--- config.mk ---
export PLATFORM = asap7
export DESIGN_NAME = e2prom_arbiter
export DESIGN_NICKNAME = d
export VERILOG_FILES = /design/src/rtl/e2prom_arbiter.sv
export SDC_FILE = /design/constraint.sdc
export NUM_CORES = 1
export LEC_CHECK = 0
export BUFFER_PORTS_ARGS = -buffer_cell BUFx2_ASAP7_75t_R
export CAP_MARGIN = 10
export CELL_PAD_IN_SITES_DETAIL_PLACEMENT = 1
export CELL_PAD_IN_SITES_GLOBAL_PLACEMENT = 1
export CORE_MARGIN = 0.75
export CORE_UTILIZATION = 35
export CORNER = BC
export DETAILED_ROUTE_END_ITERATION = 12
export PLACE_DENSITY = 0.8
export SYNTH_ARGS = -nofsm -noshare
export SYNTH_HDL_FRONTEND = slang
export SYNTH_SLANG_ARGS = --single-unit
--- constraint.sdc ---
# times in ps, capacitances in fF
create_clock -name sys_clk -period 281 [get_ports sys_clk]
set_input_delay 56.2 -clock sys_clk [delete_from_list [all_inputs] [get_ports sys_clk]]
set_output_delay 56.2 -clock sys_clk [all_outputs]
set_load 5 [all_outputs]
--- src/rtl/e2prom_arbiter.sv ---
// ---------------------------------------------------------------------------
// e2prom_arbiter
//
// Purpose: shares one byte-level I2C EEPROM driver between NUM_REQ clients.
// A round-robin pick in IDLE latches one client's command and presents it to
// the driver. `start` is held until a fresh rising edge of `flag_done` is seen,
// or until the BUSY timeout expires. The served client then gets a one-cycle
// `ack`, with `rdata`/`err` valid in that cycle. A post-transaction idle gap
// then gives an EEPROM write time to finish before the next grant.
//
// Ports:
//   sys_clk, sys_rst      clock, synchronous active-high reset
//   req, req_w0_r1        per-client request level and op (0 write, 1 read)
//   req_addr, req_wdata   packed per-client address (16b) and write data (8b)
//   ack, err, rdata       one-hot completion pulse, timeout flag, read byte
//   busy                  high while a transaction or its gap is in progress
//   start, ctrl_w0_r1,
//   addr, data_write      command towards the I2C driver
//   flag_done, data_read  completion level and read byte from the driver
// ---------------------------------------------------------------------------
module e2prom_arbiter #(
    parameter int NUM_REQ = 2,
    parameter int WR_GAP  = 5000,
    parameter int RD_GAP  = 250,
    parameter int TIMEOUT = 2_000_000
) (
    input  logic                   sys_clk,
    input  logic                   sys_rst,
    input  logic [NUM_REQ-1:0]     req,
    input  logic [NUM_REQ-1:0]     req_w0_r1,
    input  logic [16*NUM_REQ-1:0]  req_addr,
    input  logic [8*NUM_REQ-1:0]   req_wdata,
    output logic [NUM_REQ-1:0]     ack,
    output logic                   err,
    output logic [7:0]             rdata,
    output logic                   busy,
    output logic                   start,
    output logic                   ctrl_w0_r1,
    output logic [15:0]            addr,
    output logic [7:0]             data_write,
    input  logic                   flag_done,
    input  logic [7:0]             data_read
);

    localparam int          IDXW    = $clog2(NUM_REQ);
    localparam logic [15:0] WR_LOAD = 16'(WR_GAP - 1);
    localparam logic [15:0] RD_LOAD = 16'(RD_GAP - 1);
    localparam logic [23:0] TO_LAST = 24'(TIMEOUT - 1);

    typedef enum logic [1:0] {
        IDLE,
        BUSY,
        GAP
    } state_t;

    state_t              state_q, state_d;
    logic [IDXW-1:0]     last_q, last_d;
    logic                flag_done_q;
    logic [15:0]         gap_q, gap_d;
    logic [23:0]         tmo_q, tmo_d;
    logic [NUM_REQ-1:0]  ack_q, ack_d;
    logic                err_q, err_d;
    logic [7:0]          rdata_q, rdata_d;
    logic                ctrl_q, ctrl_d;
    logic [15:0]         addr_q, addr_d;
    logic [7:0]          wdata_q, wdata_d;

    logic                grantValid;
    logic [IDXW-1:0]     grantIdx;
    logic                doneRise;

    // A completion needs a fresh edge of flag_done; a level that was already
    // high when BUSY was entered is ignored because flag_done_q tracks it.
    assign doneRise = flag_done & ~flag_done_q;

    // Round-robin search starting just after the last winner, wrapping.
    always_comb begin
        grantValid = 1'b0;
        grantIdx   = last_q;
        for (int k = 1; k <= NUM_REQ; k++) begin
            if (!grantValid && req[(int'(last_q) + k) % NUM_REQ]) begin
                grantValid = 1'b1;
                grantIdx   = IDXW'((int'(last_q) + k) % NUM_REQ);
            end
        end
    end

    // Next-state and datapath. The driver command only changes on a grant;
    // the last winner doubles as the index of the client being served.
    always_comb begin
        state_d = state_q;
        last_d  = last_q;
        gap_d   = gap_q;
        tmo_d   = tmo_q;
        ack_d   = '0;
        err_d   = err_q;
        rdata_d = rdata_q;
        ctrl_d  = ctrl_q;
        addr_d  = addr_q;
        wdata_d = wdata_q;
        case (state_q)
            IDLE: begin
                if (grantValid) begin
                    state_d = BUSY;
                    last_d  = grantIdx;
                    ctrl_d  = req_w0_r1[grantIdx];
                    addr_d  = req_addr[16*grantIdx +: 16];
                    wdata_d = req_wdata[8*grantIdx +: 8];
                    tmo_d   = '0;
                end
            end
            BUSY: begin
                if (doneRise) begin
                    state_d        = GAP;
                    ack_d[last_q]  = 1'b1;
                    err_d          = 1'b0;
                    if (ctrl_q) begin
                        rdata_d = data_read;
                    end
                    gap_d = ctrl_q ? RD_LOAD : WR_LOAD;
                end else if (tmo_q == TO_LAST) begin
                    state_d       = GAP;
                    ack_d[last_q] = 1'b1;
                    err_d         = 1'b1;
                    gap_d         = WR_LOAD;
                end else begin
                    tmo_d = tmo_q + 24'd1;
                end
            end
            GAP: begin
                if (gap_q == 16'd0) begin
                    state_d = IDLE;
                end else begin
                    gap_d = gap_q - 16'd1;
                end
            end
            default: begin
                state_d = IDLE;
            end
        endcase
    end

    // State and datapath registers with synchronous reset.
    always_ff @(posedge sys_clk) begin
        if (sys_rst) begin
            state_q     <= IDLE;
            last_q      <= IDXW'(NUM_REQ - 1);
            flag_done_q <= 1'b0;
            gap_q       <= '0;
            tmo_q       <= '0;
            ack_q       <= '0;
            err_q       <= 1'b0;
            rdata_q     <= '0;
            ctrl_q      <= 1'b0;
            addr_q      <= '0;
            wdata_q     <= '0;
        end else begin
            state_q     <= state_d;
            last_q      <= last_d;
            flag_done_q <= flag_done;
            gap_q       <= gap_d;
            tmo_q       <= tmo_d;
            ack_q       <= ack_d;
            err_q       <= err_d;
            rdata_q     <= rdata_d;
            ctrl_q      <= ctrl_d;
            addr_q      <= addr_d;
            wdata_q     <= wdata_d;
        end
    end

    assign start      = (state_q == BUSY);
    assign busy       = (state_q != IDLE);
    assign ack        = ack_q;
    assign err        = err_q;
    assign rdata      = rdata_q;
    assign ctrl_w0_r1 = ctrl_q;
    assign addr       = addr_q;
    assign data_write = wdata_q;

endmodule

==> impl_results.md, run 1 <==
- Status: finished, final reports clean
- M3 Routed Length: 642 um
- CTS Buf Count: 9
- Clock buffer depth: 2
- Cell area after layout: 70.28 um^2
- Post-DR wirelength/cell: 1.920 um
- Hold Crit Start: flag_done
- Prevailing post-synth register cell: DFFHQNx1
- Final setup fails: 0
- Slew Limit Fails: 0
- Largest net degree at the start of global routing: 56
- Die width: 14.56 um
- Power density cells: 16150 nW/um^2
- Setup Buffers After CTS: 0
- Hold Path Class: input pin to flip-flop
- Mapped Area: 59.71 um^2
- Top post-synthesis cells by area: DFFHQNx1 (39%), NAND2x1 (7.3%), OA211x2 (7.0%), AO21x1 (6.4%), AND2x2 (6.2%)
- CP required: 322 ps
- Clock slew at reported path FFs: 19 ps
- Comb pwr share: 30.2%
- Yosys reg bits: 80
- Syn Nets: 547
- GRT overflow: 0
- Hold Buf Count CTS: 0
- Synth cell types: 27
- Die Span Y: 14.56 um
- Number of synthesis warnings: 1
- Top Layer Used: M5
- Fmax: 3785 MHz
- Part of the power in the clock network: 25.5%
- Worst vdd ir: 0.003007 V
- Tcrit/Tclk final: 94.02%
- Final Hold Fails: 0
- CTS HTree Levels: 3
- Drt drc: 0
- Hold Path Stages: 2
- Internal power: 757.2 uW
- Worst slew pin tran: 124.3 ps
- Unrepaired setup endpoints after global routing: false
- Routed via count: 4576
- Resized cells post-CTS: 0
- Synth top cells by count: DFFHQNx1 (80), INVx1 (56), NAND2x1 (50)
- Clk Latency, worst-skew pair: 48 ps
- Port Buf Inserts: 100
- First drt pass iteration count: 3
- Drt total wl: 1300 um
- Top cell type's share of synthesized area: 39.07%
- Type of origin of the critical path: flip-flop
- Arrival @ worst endpoint: 305 ps
- Switching Share: 33.27%
- FF-to-FF path depth: 7
- Iter 0 DRT Violations: 96
- Dpl hpwl: 981.6 um
- Layout fillers: 1090
- Max-cap viol count: 0
- Most frequent cell after synthesis: DFFHQNx1
- Initial Util: 35.40%
- Reg2reg setup slack: 17 ps
- ANT cells: 0
- First-pass GRT wire length: 2098 um
- Share of layout cells above drive strength 1: 40.28%
- Max-Slew Margin vs Limit: 61.16%
- R2r endpoint: tmo_q[21]$_SDFFE_PP0P_
- Antenna Violating Nets Remaining: 0
- Layout Nets: 639
- Post-synth ARST share: 0%
- Switching power: 377.6 uW
- Area leader, netlist: DFFHQNx1
- Crit Path Category: flip-flop to flip-flop
- DP Area: 68.54 um^2
- Clk root buf: BUFx4
- CP max FO: 8
- Num rows: 48
- Clock Skews: 3.281 ps
- M2 WL: 489 um
- CTS tree: done
- Die area: 212.0 um^2
- Num ports: 101
- Setup crit end kind: flip-flop
- Flop pwr share: 44.3%
- WHS Endpoint: flag_done_q$_SDFF_PP0_
- P_leak: 0.04376 uW
- Layout area overhead: 17.70%
- Syn Inst Count: 484
- Avg Cell Area, Syn: 0.1234 um^2
- Setup TNS Final: 0 ps
- Gp weighted congestion: 0.5622
- Core Area: 168.7 um^2
- Seq/Total Area, Yosys: 39.07%
- WL M4: 125 um
- All-Layer GR Usage: 7.622%
- CTS Sinks: 80
- Min Tclk post-route: 264.2 ps
- Vias in the first global route: 4723
- Vias per cell: 6.759
- Critical R2R Launch: tmo_q[0]$_SDFFE_PP0P_
[worst max-delay path, stage by stage (launching register included)]
cell and delay, ps:
DFFHQNx1 48, OR4x1 31, OR3x2 26, OR5x1 42, OR5x1 56, BUFx3 26, NOR3x1 10, OA21x2 16
[how the worst max path moves through the flow]
stage,startpoint,end,slack (ps)
detailed placement,tmo_q[0]$_SDFFE_PP0P_,tmo_q[21]$_SDFFE_PP0P_,15
finish,tmo_q[0]$_SDFFE_PP0P_,tmo_q[21]$_SDFFE_PP0P_,17
global route,tmo_q[0]$_SDFFE_PP0P_,tmo_q[21]$_SDFFE_PP0P_,11
CTS,tmo_q[0]$_SDFFE_PP0P_,tmo_q[21]$_SDFFE_PP0P_,18
global placement,tmo_q[0]$_SDFFE_PP0P_,tmo_q[21]$_SDFFE_PP0P_,19
floorplan,tmo_q[0]$_SDFFE_PP0P_,tmo_q[22]$_SDFFE_PP0P_,14
[metrics by stage]
stage / power [uW] / util (%) / hold WS, ps / instances / setup slack (ps)
2_1_floorplan: 792.5 / - / 34.14 / 484 / 13.82
3_3_place_gp: 858.1 / 40.64 / 34.85 / 661 / 19.24
3_5_place_dp: 863.1 / 40.64 / 35.81 / 661 / 15.28
4_1_cts: 1140 / 41.67 / 19.22 / 677 / 18.03
5_1_grt: 1169 / 41.67 / 17.12 / 677 / 11.25
6_report: 1135 / 41.67 / 20.64 / 677 / 16.81
[flip-flops by register name (all words and copies together) (netlist names), 2 cells and up]
register    cells
tmo_q          24
addr           16
gap_q          16
data_write      8
rdata           8
ack             2
state_q         2
[routing by layer]
metal	vias up	global-route usage [%]
M1	1846	-
M2	2440	15.01
M3	227	15.87
M4	63	3.810
M5	0	2.422
M6	0	0
M7	-	0
[cell usage in the layout (no fill, tap or decap)]
master / n
BUFx3: 9
AO32x1: 4
DFFHQNx1: 80
AOI211x1: 1
NAND2x1: 50
INVx5: 2
BUFx4: 9
AOI22x1: 6
INVx3: 1
OR3x1: 20
OA21x2: 17
OAI21x1: 15
OR2x2: 7
NOR2x1: 6
BUFx4f: 2
AND3x1: 23
BUFx2: 101
OR4x1: 6
OR5x1: 6
OA211x2: 36
AOI21x1: 19
NOR3x1: 3
OR3x2: 3
BUFx12: 1
AND5x1: 2
AND4x1: 5
XOR2x2: 1
BUFx6f: 2
AO31x2: 1
AND2x2: 42
INVx1: 56
AO221x1: 1
AO21x1: 44
[cells by family after synthesis]
| kind of cell | synth area share (%) |
|---|---|
| buffers and inverters | 8.010 |
| AOI/OAI and AO/OA | 26.20 |
| DFF | 39.07 |
| xor gates and xnor gates | 0.2686 |
| and+or+nand+nor | 26.45 |
[cell type report]
cell class | instances | area [um^2] | area share [%]
clock buffer | 13 | 1.458 | 2.075
clock inverter | 3 | 0.2770 | 0.3942
inverter | 56 | 2.449 | 3.485
multi-input combinational | 318 | 31.59 | 44.96
sequential | 80 | 23.33 | 33.20
tap | 96 | 2.799 | 3.983
timing repair buffer | 111 | 8.369 | 11.91
[power by group through the flow]
stage	logic [uW]	clock network (uW)	registers (uW)
global route	359	306	504
CTS	345	292	503
detailed placement	344	0	519
global placement	340	0	519
floorplan	277	0	516
finish	343	289	503
No activity file was read; power rests on OpenSTA's default activity.
==> run 2: changes to the inputs <==
Settings changed: CORE_UTILIZATION 35 to 34, PLACE_DENSITY 0.8 to 0.79, SKIP_LAST_GASP from default to 1.
==> run 2 against run 1 <==
Net effect: combinational power hardly changed; clock power is 3% lower; utilization is 0.64 points lower; routed wire length is 0.31% lower; critical path depth is 3 lower; die area is 2.6% higher; sequential share of layout area hardly changed; register-to-register slack better by 4 ps; flip-flop and latch count stayed put; critical endpoint is now start.
==> impl_results.md, run 2 (same netlist as run 1, synthesis figures left out) <==
- Status: finished, final reports clean
- Hold Buf Count CTS: 0 (unchanged)
- Antenna Violating Nets Remaining: 0 (unchanged)
- Crit Path Category: flip-flop to output port
- Gp weighted congestion: 0.5258 (-6.5%)
- Type of origin of the critical path: flip-flop
- Reg2reg setup slack: 20 ps (+4 ps)
- Initial Util: 34.82% (-0.58 points)
- Clock slew at reported path FFs: 20 ps (about the same)
- Largest Register: tmo_q
- Clk Latency, worst-skew pair: 48 ps (about the same)
- Drt drc: 0 (unchanged)
- Slew Limit Fails: 0 (unchanged)
- CP required: 225 ps (-97 ps)
- CTS Buf Count: 9 (unchanged)
- Num rows: 48 (unchanged)
- Max reg flops: 24 (unchanged)
- Resized cells post-CTS: 0 (unchanged)
- Part of the power in the clock network: 24.8% (-0.7 points)
- Final Hold Fails: 0 (unchanged)
- Dpl cells: 662 (+0.15%)
- Setup TNS Final: 0 ps (unchanged)
- All-Layer GR Usage: 7.519% (-0.10 points)
- Pre-CTS WS: 21.55 ps (+6.264 ps)
- Final non-filler cell total: 678 (+0.15%)
- Worst Slack Setup Final: 17.06 ps (+0.2471 ps)
- Layout fillers: 1095 (+0.46%)
- WP buf/inv: 3 (+2)
- Delay-heaviest family, CP: buffers and inverters
- Dpl hpwl: 982.2 um (about the same)
- CP max FO: 10 (+2)
- Vias in the first global route: 4704 (-0.40%)
- CP max-delay cell: DFFHQNx1
- CTS tree: done
- Flop pwr share: 44.6% (+0.3 points)
- Power density cells: 16010 nW/um^2 (-0.87%)
- Worst vdd ir: 0.003612 V (+20%)
- Largest net degree at the start of global routing: 47 (-16%)
- P_leak: 0.04398 uW (+0.49%)
- Max-Slew Margin vs Limit: 59.83% (-1.3 points)
- Hold Path Class: input pin to flip-flop
- Crit path largest cell delay: 47 ps (-9 ps)
- Layout area overhead: 17.83%
- Worst slew pin tran: 128.5 ps (+4.236 ps)
- Most frequent cells in the layout: BUFx2 (101), DFFHQNx1 (80), INVx1 (56)
- WL M4: 121 um (-3.2%)
- Final setup fails: 0 (unchanged)
- Comb pwr share: 30.6% (+0.4 points)
- Num ports: 101 (unchanged)
- Port Buf Inserts: 100 (unchanged)
- Fmax: 3789 MHz (about the same)
- Core Area: 171.5 um^2 (+1.7%)
- Setup Buffers After CTS: 0 (unchanged)
- Sequence of cells on the critical path: INVx1, NAND2x1, INVx1, BUFx2
- Top Layer Used: M5
- Share of layout cells above drive strength 1: 40.38% (+0.10 points)
- Min Tclk post-route: 263.9 ps (-0.2471 ps)
- Drt total wl: 1296 um (-0.31%)
- ANT cells: 0 (unchanged)
- Die width: 14.75 um (+1.3%)
- GRT overflow: 0 (unchanged)
- Hold Slack: 22.07 ps (+1.430 ps)
- Routed via count: 4563 (-0.28%)
- Unrepaired setup endpoints after global routing: false
- Die area: 217.6 um^2 (+2.6%)
- Switching power: 375.8 uW (-0.47%)
- M2 WL: 505 um (+3.3%)
- CTS HTree Levels: 3 (unchanged)
- Iter 0 DRT Violations: 38 (-60%)
- Most frequent CP cell: INVx1
- First drt pass iteration count: 2 (-1)
- Clk root buf: BUFx4
- First-pass GRT wire length: 2107 um (+0.43%)
- Arrival @ worst endpoint: 208 ps (-97 ps)
- Layout Nets: 640 (+0.16%)
- Setup crit end kind: output port
- Die Span Y: 14.75 um (+1.3%)
- Commonest non-fill, non-tap cell in the layout: BUFx2
- Post-DR wirelength/cell: 1.912 um (-0.45%)
- Clock buffer depth: 2 (unchanged)
- Max-cap viol count: 0 (unchanged)
- Switching Share: 33.38% (+0.10 points)
- Vias per cell: 6.730 (-0.43%)
- CTS Sinks: 80 (unchanged)
- Internal power: 750.2 uW (-0.92%)
- M3 Routed Length: 629 um (-2.0%)
- Fin util: 41.03% (-0.64 points)
- Clock Skews: 3.201 ps (-0.07977 ps)
- Tcrit/Tclk final: 93.93% (about the same)
## run 2: per-layer routing
layer	global-route usage [%]	vias to the layer above
M3	15.12	218
M7	0	-
M4	3.684	51
M6	0	0
M2	15.86	2446
M5	1.980	0
M1	-	1848
## run 2: final cells by class
class | count | area [um^2] | share of cell area [%]
Clock buffer | 12 | 1.341 | 1.907
Multi-Input combinational cell | 318 | 31.59 | 44.91
Clock inverter | 4 | 0.3208 | 0.4560
Tap cell | 96 | 2.799 | 3.979
Timing Repair Buffer | 112 | 8.515 | 12.10
Inverter | 56 | 2.449 | 3.482
Sequential cell | 80 | 23.33 | 33.16
## run 2: power groups by stage
stage	Clock (uW)	Sequential, uW	Combinational (uW)
2_1_floorplan	0	516	277
3_3_place_gp	0	518	342
3_5_place_dp	0	519	346
4_1_cts	283	502	347
5_1_grt	295	504	361
6_report	279	502	345
## run 2: path summary, 6_finish.rpt
check / startpoint / end / cells after the start
max: state_q[0]$_SDFFE_PP0P_ / start / 4
min: flag_done / flag_done_q$_SDFF_PP0_ / 2
max reg2reg: tmo_q[4]$_SDFFE_PP0P_ / tmo_q[21]$_SDFFE_PP0P_ / 7
min reg2reg: tmo_q[3]$_SDFFE_PP0P_ / tmo_q[3]$_SDFFE_PP0P_ / 1
## run 2: per-stage QoR
step / instance area, um^2 / power (uW)
after global placement: 68.69 / 860.1
after floorplan: 59.71 / 792.5
after CTS: 70.35 / 1132
after global routing: 70.35 / 1160
final: 70.35 / 1126
after detailed placement: 68.69 / 864.5
==> run 3: changes to the inputs <==
Settings changed: SETUP_SLACK_MARGIN from default to 40.0.
==> run 3 against run 2 <==
Net effect: clock power grew 23%; combinational power grew 7.0%; largest power group unchanged; global-route usage grew 0.19 points; die area is the same; largest cell class unchanged; setup slack gained 25 ps; critical path type is now flip-flop to flip-flop; non-clock buffer count grew 22; flip-flop and latch count is the same; highest routed layer unchanged; cell count grew 3.4%; total power grew 7.7%.
==> impl_results.md, run 3 (same netlist as run 1, synthesis figures left out) <==
- Status: finished, final reports clean
- FF-to-FF path depth: 7 (unchanged)
- Hold Buf Count CTS: 0 (unchanged)
- Delay-heaviest family, CP: simple AND/OR/NAND/NOR gates
- Layout area overhead: 22.56%
- Die area: 217.6 um^2 (unchanged)
- Clk Latency, worst-skew pair: 49 ps (about the same)
- Dpl hpwl: 970.6 um (-1.2%)
- R2r endpoint: tmo_q[19]$_SDFFE_PP0P_
- Sequence of cells on the critical path: OR3x1, OR3x2, OR5x1, OR5x2, BUFx3, OAI21x1, AND3x1
- Most frequent cells in the layout: BUFx2 (101), DFFHQNx1 (80), INVx1 (55)
- Num ports: 101 (unchanged)
- Vias per cell: 6.623 (-1.6%)
- Hold Path Class: input pin to flip-flop
- Reg2reg setup slack: 42 ps (+22 ps)
- CTS Sinks: 80 (unchanged)
- CP max-delay cell: OR5x2
- Fmax: 4192 MHz (+11%)
- Worst Slack Setup Final: 42.48 ps (+25.42 ps)
- Hold Path Stages: 2 (unchanged)
- First-pass GRT wire length: 2150 um (+2.0%)
- Arrival @ worst endpoint: 279 ps (+71 ps)
- Die Span Y: 14.75 um (unchanged)
- Initial Util: 34.82% (unchanged)
- Hold Crit Start: flag_done
- Final Hold Fails: 0 (unchanged)
- Type of origin of the critical path: flip-flop
- Max reg flops: 24 (unchanged)
- Die width: 14.75 um (unchanged)
- Min Tclk post-route: 238.5 ps (-25.42 ps)
- P_leak: 0.04739 uW (+7.8%)
- Crit path largest cell delay: 45 ps (-2 ps)
- Largest net degree at the start of global routing: 56 (+19%)
- Slew Limit Fails: 0 (unchanged)
- Max-cap viol count: 0 (unchanged)
- Iter 0 DRT Violations: 94 (+150%)
- M2 WL: 552 um (+9.3%)
- Crit Path Category: flip-flop to flip-flop
- Num rows: 48 (unchanged)
- Commonest non-fill, non-tap cell in the layout: BUFx2
- Core Area: 171.5 um^2 (unchanged)
- Routed via count: 4643 (+1.8%)
- ANT cells: 0 (unchanged)
- CP max FO: 5 (-5)
- Pre-CTS WS: 16.46 ps (-5.085 ps)
- All-Layer GR Usage: 7.709% (+0.19 points)
- Worst slew pin tran: 128.1 ps (-0.4093 ps)
- GRT overflow: 0 (unchanged)
- Share of layout cells above drive strength 1: 43.47% (+3.1 points)
- Setup crit end kind: flip-flop
- Clock Skews: 3.476 ps (+0.2748 ps)
- WL M4: 134 um (+11%)
- Tcrit/Tclk final: 84.88% (-9.0 points)
- Layout Nets: 663 (+3.6%)
- CTS Buf Count: 9 (unchanged)
- Clock buffer depth: 2 (unchanged)
- Max-Slew Margin vs Limit: 59.96% (+0.13 points)
- Clk root buf: BUFx4
- Drt drc: 0 (unchanged)
- Worst path depth: 7 (+3)
- First drt pass iteration count: 4 (+2)
- Post-DR wirelength/cell: 1.917 um (+0.30%)
- Final setup fails: 0 (unchanged)
- Hold Slack: 21.19 ps (-0.8871 ps)
- M3 Routed Length: 623 um (-0.95%)
- CTS HTree Levels: 3 (unchanged)
- Unrepaired setup endpoints after global routing: true
- CP required: 321 ps (+96 ps)
- Worst vdd ir: 0.003857 V (+6.8%)
- Critical R2R Launch: tmo_q[5]$_SDFFE_PP0P_
- DP Area: 68.79 um^2 (+0.15%)
- Clock slew at reported path FFs: 19 ps (about the same)
- Gp weighted congestion: 0.5223 (-0.67%)
- Setup crit start: tmo_q[5]$_SDFFE_PP0P_
- Cell area after layout: 73.18 um^2 (+4.0%)
- Largest Register: tmo_q
- Antenna Violating Nets Remaining: 0 (unchanged)
- Power density cells: 16570 nW/um^2 (+3.5%)
- Vias in the first global route: 4722 (+0.38%)
- CTS tree: done
- Port Buf Inserts: 100 (unchanged)
- Setup TNS Final: 0 ps (unchanged)
- WP buf/inv: 1 (-2)
- Drt total wl: 1344 um (+3.7%)
- Worst setup endpoint: tmo_q[19]$_SDFFE_PP0P_
-- run 3: power by group --
| group | internal (uW) | switching [uW] | total (uW) |
|---|---|---|---|
| clock | 181 | 160 | 342 |
| combinational | 169 | 200 | 369 |
| sequential | 476 | 25.2 | 501 |
-- run 3: worst register-to-register path: stages, from the launching register on --
cell and delay (ps):
DFFHQNx1 44, OR3x1 29, OR3x2 27, OR5x1 42, OR5x2 46, BUFx3 20
OAI21x1 6, AND3x1 19
-- run 3: routing by layer --
layer | up-vias | part of all wire (%) | GRT usage [%]
M1 | 1898 | - | -
M2 | 2472 | 41 | 17.25
M3 | 217 | 46 | 14.62
M4 | 56 | 10 | 4.112
M5 | 0 | 2.5 | 1.747
M6 | 0 | 0 | 0
M7 | - | 0 | 0
-- run 3: repair_timing --
item	in CTS	in global routing
cloned	0	1
pin swaps	1	6
setup endpoints to repair	14	21
setup buffers	5	18
resized for setup	3	1
-- run 3: area by class of cell --
type | count | area [um^2]
Fill cell | 1098 | 98.28
Tap cell | 96 | 2.799
Clock inverter | 3 | 0.2187
Inverter | 56 | 2.464
Timing Repair Buffer | 134 | 10.44
Multi-Input combinational cell | 319 | 32.03
Clock buffer | 13 | 1.895
Sequential cell | 80 | 23.33
-- run 3: worst min-delay path by stage --
stage / to / slack (ps)
floorplan: tmo_q[3]$_SDFFE_PP0P_ / 34
global placement: tmo_q[3]$_SDFFE_PP0P_ / 35
detailed placement: tmo_q[3]$_SDFFE_PP0P_ / 36
CTS: flag_done_q$_SDFF_PP0_ / 20
global route: flag_done_q$_SDFF_PP0_ / 19
finish: flag_done_q$_SDFF_PP0_ / 21
-- run 3: per-stage QoR --
stage / std cells / utilization (%) / power [uW]
floorplan: 484 / - / 797.0
global placement: 661 / 40.12 / 861.0
detailed placement: 661 / 40.12 / 866.4
CTS: 682 / 41.68 / 1196
global route: 701 / 42.68 / 1247
finish: 701 / 42.68 / 1212
